--- config.mk ---
export PLATFORM = asap7
export DESIGN_NAME = counter_sched_flat
export DESIGN_NICKNAME = d
export VERILOG_FILES = /design/src/rtl/counter_sched_if.sv /design/src/rtl/counter_sched.sv /design/src/flat_wrapper.sv
export SDC_FILE = /design/constraint.sdc
export NUM_CORES = 1
export LEC_CHECK = 0
export ABC_AREA = 1
export BUFFER_PORTS_ARGS = -buffer_cell BUFx4_ASAP7_75t_R
export CAP_MARGIN = 10
export CORE_AREA = 1 1 16.4 15.1
export CORNER = WC
export DETAILED_ROUTE_END_ITERATION = 8
export DIE_AREA = 0 0 17.4 16.1
export SYNTH_ARGS = -nofsm -noshare
export SYNTH_HDL_FRONTEND = slang
export SYNTH_SLANG_ARGS = --single-unit
--- constraint.sdc ---
# times in ps, capacitances in fF
create_clock -name clk -period 1665 [get_ports clk]
set_clock_uncertainty 15 [all_clocks]
set_input_delay 166.5 -clock clk [delete_from_list [all_inputs] [get_ports clk]]
set_output_delay 166.5 -clock clk [all_outputs]
set_load 1 [all_outputs]
--- src/rtl/counter_sched_if.sv ---
// Command and output-stream channels of the counter sequencer.
// The master modport is the host/consumer side; the slave modport is the sequencer.
interface counter_sched_if #(
  parameter int DATA_WIDTH = 8,
  parameter int REP_WIDTH  = 8
);
  logic                  cmd_valid;
  logic                  cmd_ready;
  logic [DATA_WIDTH-1:0] cmd_from;
  logic [DATA_WIDTH-1:0] cmd_to;
  logic [DATA_WIDTH-1:0] cmd_step;
  logic [REP_WIDTH-1:0]  cmd_reps;
  logic                  abort;
  logic [DATA_WIDTH-1:0] out;
  logic                  out_valid;
  logic                  out_ready;
  logic                  out_last;
  logic                  out_final;

  modport master (
    output cmd_valid, cmd_from, cmd_to, cmd_step, cmd_reps, abort, out_ready,
    input  cmd_ready, out, out_valid, out_last, out_final
  );

  modport slave (
    input  cmd_valid, cmd_from, cmd_to, cmd_step, cmd_reps, abort, out_ready,
    output cmd_ready, out, out_valid, out_last, out_final
  );
endinterface

--- src/rtl/counter_sched.sv ---
// Run-time-programmable counter sequencer: accepts a from/to/step/reps command
// and streams the count values with backpressure, flagging pass and command ends.
module counter_sched #(
  parameter int DATA_WIDTH = 8,
  parameter int REP_WIDTH  = 8
) (
  input  logic           clk,
  input  logic           rst,
  counter_sched_if.slave bus,
  output logic           busy,
  output logic           done,
  output logic           err
);

  typedef enum logic {IDLE, RUN} state_t;

  state_t                state_q, state_d;
  logic [DATA_WIDTH-1:0] out_q, out_d;
  logic                  out_valid_q, out_valid_d;
  logic                  out_last_q, out_last_d;
  logic                  out_final_q, out_final_d;
  logic                  busy_q, busy_d;
  logic                  done_q, done_d;
  logic                  err_q, err_d;
  logic [DATA_WIDTH-1:0] from_q, from_d;
  logic [DATA_WIDTH-1:0] to_q, to_d;
  logic [DATA_WIDTH-1:0] step_q, step_d;
  logic [REP_WIDTH-1:0]  reps_q, reps_d;
  logic [REP_WIDTH-1:0]  pass_q, pass_d;

  logic [DATA_WIDTH:0]   nxt;
  logic                  hs;
  logic [REP_WIDTH-1:0]  pass_inc;

  // Last-of-pass is evaluated for the value being loaded so the flag is registered with it.
  function automatic logic is_last(input logic [DATA_WIDTH-1:0] v,
                                   input logic [DATA_WIDTH-1:0] s,
                                   input logic [DATA_WIDTH-1:0] t);
    logic [DATA_WIDTH:0] n;
    n = {1'b0, v} + {1'b0, s};
    return n[DATA_WIDTH] || (n > {1'b0, t});
  endfunction

  function automatic logic is_final(input logic                 last,
                                    input logic [REP_WIDTH-1:0] reps,
                                    input logic [REP_WIDTH-1:0] pass);
    return last && (reps != '0) && (pass == reps);
  endfunction

  assign nxt      = {1'b0, out_q} + {1'b0, step_q};
  assign hs       = out_valid_q && bus.out_ready;
  assign pass_inc = pass_q + REP_WIDTH'(1);

  always_comb begin
    state_d     = state_q;
    out_d       = out_q;
    out_valid_d = out_valid_q;
    out_last_d  = out_last_q;
    out_final_d = out_final_q;
    busy_d      = busy_q;
    done_d      = 1'b0;
    err_d       = 1'b0;
    from_d      = from_q;
    to_d        = to_q;
    step_d      = step_q;
    reps_d      = reps_q;
    pass_d      = pass_q;

    unique case (state_q)
      IDLE: begin
        if (bus.cmd_valid) begin
          if ((bus.cmd_step == '0) || (bus.cmd_from > bus.cmd_to)) begin
            err_d = 1'b1;
          end else begin
            from_d      = bus.cmd_from;
            to_d        = bus.cmd_to;
            step_d      = bus.cmd_step;
            reps_d      = bus.cmd_reps;
            pass_d      = REP_WIDTH'(1);
            out_d       = bus.cmd_from;
            out_valid_d = 1'b1;
            busy_d      = 1'b1;
            out_last_d  = is_last(bus.cmd_from, bus.cmd_step, bus.cmd_to);
            out_final_d = is_final(out_last_d, bus.cmd_reps, REP_WIDTH'(1));
            state_d     = RUN;
          end
        end
      end
      RUN: begin
        if (hs && out_final_q) begin
          out_valid_d = 1'b0;
          out_last_d  = 1'b0;
          out_final_d = 1'b0;
          busy_d      = 1'b0;
          done_d      = 1'b1;
          state_d     = IDLE;
        end else if (bus.abort) begin
          out_valid_d = 1'b0;
          out_last_d  = 1'b0;
          out_final_d = 1'b0;
          busy_d      = 1'b0;
          state_d     = IDLE;
        end else if (hs) begin
          if (!out_last_q) begin
            out_d       = nxt[DATA_WIDTH-1:0];
            out_last_d  = is_last(nxt[DATA_WIDTH-1:0], step_q, to_q);
            out_final_d = is_final(out_last_d, reps_q, pass_q);
          end else begin
            // Endless mode never consults the pass count, so it is left frozen.
            if (reps_q != '0) begin
              pass_d = pass_inc;
            end
            out_d       = from_q;
            out_last_d  = is_last(from_q, step_q, to_q);
            out_final_d = is_final(out_last_d, reps_q, pass_d);
          end
        end
      end
      default: state_d = IDLE;
    endcase
  end

  always_ff @(posedge clk or posedge rst) begin
    if (rst) begin
      state_q     <= IDLE;
      out_q       <= '0;
      out_valid_q <= 1'b0;
      out_last_q  <= 1'b0;
      out_final_q <= 1'b0;
      busy_q      <= 1'b0;
      done_q      <= 1'b0;
      err_q       <= 1'b0;
      from_q      <= '0;
      to_q        <= '0;
      step_q      <= '0;
      reps_q      <= '0;
      pass_q      <= '0;
    end else begin
      state_q     <= state_d;
      out_q       <= out_d;
      out_valid_q <= out_valid_d;
      out_last_q  <= out_last_d;
      out_final_q <= out_final_d;
      busy_q      <= busy_d;
      done_q      <= done_d;
      err_q       <= err_d;
      from_q      <= from_d;
      to_q        <= to_d;
      step_q      <= step_d;
      reps_q      <= reps_d;
      pass_q      <= pass_d;
    end
  end

  assign bus.cmd_ready = (state_q == IDLE);
  assign bus.out       = out_q;
  assign bus.out_valid = out_valid_q;
  assign bus.out_last  = out_last_q;
  assign bus.out_final = out_final_q;
  assign busy          = busy_q;
  assign done          = done_q;
  assign err           = err_q;

endmodule

--- src/flat_wrapper.sv ---
// flat-port wrapper written by rule: the top's interface ports become plain ports
module counter_sched_flat 
#(
  parameter int DATA_WIDTH = 8,
  parameter int REP_WIDTH  = 8
)
  (clk, rst, busy, done, err, bus_cmd_valid, bus_cmd_from, bus_cmd_to, bus_cmd_step, bus_cmd_reps, bus_abort, bus_out_ready, bus_cmd_ready, bus_out, bus_out_valid, bus_out_last, bus_out_final);
  counter_sched_if #(.DATA_WIDTH(DATA_WIDTH), .REP_WIDTH(REP_WIDTH)) bus_i ();
  input  logic clk;
  input  logic rst;
  output logic busy;
  output logic done;
  output logic err;
  input wire logic [$bits(bus_i.cmd_valid)-1:0] bus_cmd_valid;
  input wire logic [$bits(bus_i.cmd_from)-1:0] bus_cmd_from;
  input wire logic [$bits(bus_i.cmd_to)-1:0] bus_cmd_to;
  input wire logic [$bits(bus_i.cmd_step)-1:0] bus_cmd_step;
  input wire logic [$bits(bus_i.cmd_reps)-1:0] bus_cmd_reps;
  input wire logic [$bits(bus_i.abort)-1:0] bus_abort;
  input wire logic [$bits(bus_i.out_ready)-1:0] bus_out_ready;
  output wire logic [$bits(bus_i.cmd_ready)-1:0] bus_cmd_ready;
  output wire logic [$bits(bus_i.out)-1:0] bus_out;
  output wire logic [$bits(bus_i.out_valid)-1:0] bus_out_valid;
  output wire logic [$bits(bus_i.out_last)-1:0] bus_out_last;
  output wire logic [$bits(bus_i.out_final)-1:0] bus_out_final;
  assign bus_i.cmd_valid = bus_cmd_valid;
  assign bus_i.cmd_from = bus_cmd_from;
  assign bus_i.cmd_to = bus_cmd_to;
  assign bus_i.cmd_step = bus_cmd_step;
  assign bus_i.cmd_reps = bus_cmd_reps;
  assign bus_i.abort = bus_abort;
  assign bus_i.out_ready = bus_out_ready;
  assign bus_cmd_ready = bus_i.cmd_ready;
  assign bus_out = bus_i.out;
  assign bus_out_valid = bus_i.out_valid;
  assign bus_out_last = bus_i.out_last;
  assign bus_out_final = bus_i.out_final;
  counter_sched #(.DATA_WIDTH(DATA_WIDTH), .REP_WIDTH(REP_WIDTH)) u_core (.clk(clk), .rst(rst), .bus(bus_i), .busy(busy), .done(done), .err(err));
endmodule
* Yosys cells after proc, flatten, opt, wreduce, memory -nomap -nowiden *
Cells that the tools add are included.

cells by class
  $add $sub $neg = 5
  $lt $le $gt $ge = 4
  eq/ne operators = 11
  multiplexer cells = 49
  bitwise operators = 2
  reduce and logical (&&, ||, !) cells = 20

operators with widths
  kind                                                                  count
  8-bit two-way mux                                                     18
  8-bit one-hot mux with 2 select lines                                 2
  8-bit by 8-bit adder with 9-bit output                                3
  9-bit by 8-bit > comparator with 1-bit output                         3
  1-bit two-way mux                                                     25
  8-bit equality test                                                   2
  8-bit nonzero test                                                    2
  2-bit != test, second input constant                                  6
  3-bit AND reduction                                                   3
  8-bit by 1-bit adder with 8-bit output, second input constant         1
  8-bit adder                                                           1
  1-bit by 8-bit equality test with 1-bit output, first input constant  1
  8-bit > comparator                                                    1
  1-bit logical AND                                                     8
  8-bit zero test                                                       1
  1-bit one-hot mux with 2 select lines                                 4
  6-bit AND reduction                                                   1
  5-bit AND reduction                                                   1
  1-bit logical OR                                                      4
  4-bit != test, second input constant                                  1
  3-bit != test, second input constant                                  1
  1-bit NOT                                                             2

storage, ports and cells
  register bits after elaboration = 54
  bits of input ports = 37
  output and inout port bits = 15
  word-level logic and storage cells = 103

* Logic depth before layout (Yosys ltp) *
  depth in word-level cells = 14
  gate-level depth with buffers = 21
  depth with buffers taken out = 21

* Worst setup path before layout *
Ideal clock, no wire load.

  path kind = register to register
  start point = register u_core.step_q[0]
  end point = register u_core.out_final_q, in the netlist u_core.bus.out_final
  library setup time = 36.1 ps
  arrival = 805.1 ps
  required time = 1613.9 ps
  path slack = 808.8 ps
  cell stages (with the launch flop) = 22
  path buffers = 0
  period minus slack after synthesis = 856.2 ps
  cells stage by stage = DFFASRHQNx1 INVx1 NAND2x1 FAx1 INVx1 FAx1 INVx1 FAx1 INVx1 FAx1 INVx1 FAx1 INVx1 FAx1 FAx1 AO22x1 AO21x1 AOI21x1 NAND3x1 OAI21x1 NAND2x1 AOI21x1

on the way
  cells in the longest elaborated chain, start to end = 11
  elaborated cells between the ends (all ways) = 16
  those cells by class = add/sub: 3; order compare: 2; mux: 5; reduce/logical: 6

RTL lines
  element                                        line                  text
  start, declared                                counter_sched.sv:27   logic [DATA_WIDTH-1:0] step_q, step_d;
  start signal, assigned                         counter_sched.sv:149  step_q <= step_d;
  8-bit adder                                    counter_sched.sv:50   assign nxt = {1'b0, out_q} + {1'b0, step_q};
  8-bit by 8-bit adder with 9-bit output         counter_sched.sv:40   n = {1'b0, v} + {1'b0, s};
  9-bit by 8-bit > comparator with 1-bit output  counter_sched.sv:41   return n[DATA_WIDTH] || (n > {1'b0, t});
  1-bit logical OR                               counter_sched.sv:41
  1-bit logical AND (2 in a row)                 counter_sched.sv:47   return last && (reps != '0) && (pass == reps);
  1-bit two-way mux *                            counter_sched.sv:104  if (!out_last_q) begin
  1-bit two-way mux *                            counter_sched.sv:103  end else if (hs) begin
  1-bit two-way mux *                            counter_sched.sv:97   end else if (bus.abort) begin
  1-bit two-way mux *                            counter_sched.sv:90   if (hs && out_final_q) begin
  1-bit one-hot mux with 2 select lines *        counter_sched.sv:69   unique case (state_q)
  end signal, assigned                           counter_sched.sv:143  out_final_q <= out_final_d;
  end, declared                                  counter_sched.sv:21   logic out_final_q, out_final_d;

Every way passes the cells marked *; elsewhere a longest branch is shown, timed or not. The select of a mux whose other input is x is not followed.
A chain may end at the register's enable or synchronous reset.

* Worst setup path in the final report *
Same ends and word-level chain as after synthesis.

==> metrics.yaml <==
detailed_routing:
  vias_per_cell: 6.573
  wl_m4_um: 90
  drc: 0
  drt-m2-wl_um: 565
  drt-pass1-iter-count: 3
  avgRoutedWirePerCell_um: 1.911
  vias: 5022
  routed_wl_um: 1460
  ant_nets: 0
  dr_wl_m3_um: 766
  drt_iter0_drc: 98
clock_tree:
  cts_setup_buffers: 0
  cts_buffers: 5
  cts_root_buf: "BUFx4"
  htreeDepth: 2
  clock_latency_ps: 87
  cts_tree: "done"
  clk_pin_slew_worst_paths_ps: 43
  cts.sinks: 54
  cts_hold_buffers: 0
  cts.path.max_buffers: 2
  ctsResizeCount: 0
critical_path:
  cpPeakStageDelay_ps: 137
  required_ps: 1710
  worstPathArrival_ps: 975
  cpMostUsedCell: "FAx1"
  cp_top_family: "adder cells"
  reg2reg_depth: 21
  crit_path_max_fanout: 5
  worstPathCellList: "INVx1, NAND2x1, FAx1, INVx1, FAx1, INVx1, FAx1, INVx1, FAx1, INVx1, FAx1, INVx1, FAx1, FAx1, AO22x1, AO21x1, AOI21x1, NAND3x1, OAI21x1, NAND2x1, AOI21x1"
  r2r_start: "u_core.step_q[0]"
  worst_setup_path_end_kind: "flip-flop"
  crit_type: "reg -> reg"
  reg2reg_to: "u_core.bus.out_final"
  crit_slowest_cell: "DFFASRHQNx1"
  path_buf_inv: 6
  startpoint_type: "flip-flop"
  r2r_slack_ps: 736
floorplanning:
  die_w_um: 17.40
  rows: 51
  die-area_um2: 280.1
  fp.dieH_um: 16.10
  core_region_area_um2: 211.2
  start_util_pct: 33.66
  ios: 52
synth:
  synth_flop_cell: "DFFASRHQNx1"
  yosysTopAreaCell: "DFFASRHQNx1"
  postSynthRegisterBits: 54
  async_reset_ff_share_pct: 100.0
  synth_comb_area_leader: "compound AO/OA/AOI/OAI gates"
  synthSimpleGateAreaFrac_pct: 24.47
  syn_area_per_cell_um2: 0.1254
  synth_area_um2: 71.09
  synth_cells: 567
  ys_top_cells_by_area: "DFFASRHQNx1 29%, NAND2x1 8.2%, NOR2x1 7.5%, AO21x1 5.7%, OAI21x1 5.6%"
  yosys_warnings: 1
  synth_compound_area_share_pct: 25.43
  ys_types: 40
  ys_seq_area_share_pct: 28.79
  synth_xor_area_share_pct: 6.768
  yosys-top-cells-count: "89 x INVx1, 67 x NAND2x1, 61 x NOR2x1"
  yosysMostFrequentCell: "INVx1"
  yosysTopAreaCellShare_pct: 28.79
  synth_adder_area_share_pct: 5.230
sta:
  holdWs_ps: 76.93
  max_freq_ghz: 1.076
  hold_violations: 0
  fin_crit_sh_pct: 55.82
  post-route-min-period_ps: 929.4
  fin_setup_tns_ps: 0
  relSlewSlack_pct: 19.48
  drv_slew: 0
  rsz0062_at_grt: "false"
  finalSetupViolations: 0
  worst_pin_slew_ps: 257.7
placement:
  dpl_cell_area_um2: 79.61
  gp_congestion: 0.5745
  placed_cells: 756
  io_buffers: 51
  dp_hpwl_um: 1194
power:
  power_uw: 246.3
  p_leak_nw: 721.1
  p_comb_share_pct: 69.2
  intPower_uw: 128.4
  ir_drop_v: 0.0006983
  power_frac_seq_pct: 23.7
  netSwitchingPower_uw: 117.3
  p_sw_share_pct: 47.60
  pwr-share-clk_pct: 7.1
  p_per_area_nw_per_um2: 3058
finish:
  n_antenna_cell: 0
  areaGrowthSynthToFinish_pct: 13.33
  drive_gt1_share_pct: 23.72
  stdcell_count: 764
  final_area_um2: 80.57
  fin_nets: 713
global_routing:
  grt_max_degree: 74
  grt_pass1_vias: 4827
  grt_use_total_pct: 6.493
  overflow: 0
  grt_pass1_wl_um: 2362
min_path:
  hp-class: "reg -> reg"
  hold_end: "u_core.bus.out[7]"
  whs_path_depth: 1
  min_from: "u_core.bus.out[7]"
run:
  cap_violations: 0
outcome:
  status: "completed"
[cells by family (layout without fill, tap and decap cells)]
kind of cell | Yosys count | count (layout)
AND/OR/NAND/NOR | 183 | 183
AO/OA/AOI/OAI | 164 | 164
buffers and inverters | 115 | 157
flip-flops | 54 | 54
XOR/XNOR | 30 | 30
adder cells (fa/ha/maj) | 20 | 20
other | 1 | 54
[final cells by class]
type                            instances  area (um2)
Fill cell                            1067       130.6
Multi-Input combinational cell        397       44.00
Sequential cell                        54       20.47
Timing Repair Buffer                   55       5.540
Inverter                               94       4.257
Tap cell                              102       2.974
Tie cell                               54       2.362
Clock buffer                            8      0.9623
[cell usage in the layout (no fill, tap or decap), types with 4 or more instances in the layout]
cell type     n
INVx1        88
NAND2x1      67
NOR2x1       61
BUFx4        56
DFFASRHQNx1  54
TIEHIx1      54
AO21x1       46
OAI21x1      34
AOI21x1      30
OA21x2       26
XOR2x2       18
FAx1         15
AND2x2       12
XNOR2x2      12
AND3x1        9
AO22x1        8
AOI22x1       6
OR3x1         6
NAND3x1       6
MAJx2         5
NAND2x2       5
INVx2         4
OA211x2       4
BUFx2         4
[worst max path at each step]
stage | from | to | slack [ps] | cells after the start
floorplan | u_core.step_q[0] | u_core.bus.out_final | 809 | 21
global placement | u_core.step_q[0] | u_core.bus.out_final | 764 | 21
detailed placement | u_core.step_q[0] | u_core.bus.out_final | 739 | 21
CTS | u_core.step_q[0] | u_core.bus.out_final | 735 | 21
global route | u_core.step_q[0] | u_core.bus.out_final | 685 | 21
finish | u_core.step_q[0] | u_core.bus.out_final | 736 | 21
[routing by layer]
layer | up-vias | share of wire [%] | GRT usage [%]
M1 | 1937 | - | -
M2 | 2842 | 39 | 14.46
M3 | 201 | 52 | 13.85
M4 | 42 | 6.2 | 1.625
M5 | 0 | 2.5 | 1.436
M6 | 0 | 0 | 0
M7 | - | 0 | 0
[stage by stage]
| stage | utilization (%) | setup slack, ps |
|---|---|---|
| floorplan | - | 808.8 |
| global placement | 37.70 | 764.2 |
| detailed placement | 37.70 | 739.3 |
| CTS | 38.15 | 734.9 |
| global route | 38.15 | 685.1 |
| finish | 38.15 | 735.6 |
[registers in the layout, indices dropped and copies added (netlist names)]
register              flops
u_core.bus.out            8
u_core.from_q             8
u_core.pass_q             8
u_core.reps_q             8
u_core.step_q             8
u_core.to_q               8
u_core.bus.out_final      1
u_core.bus.out_last       1
u_core.busy               1
u_core.done               1
u_core.err                1
u_core.state_q            1
[power by group through the flow]
stage,combinational (mW),clock (mW),sequential [mW]
floorplan,0.158,0,0.0531
global placement,0.168,0,0.0592
finish,0.170,0.0175,0.0584
CTS,0.171,0.0180,0.0585
detailed placement,0.170,0,0.0593
global route,0.179,0.0187,0.0595
No activity file was read; power rests on OpenSTA's default activity.
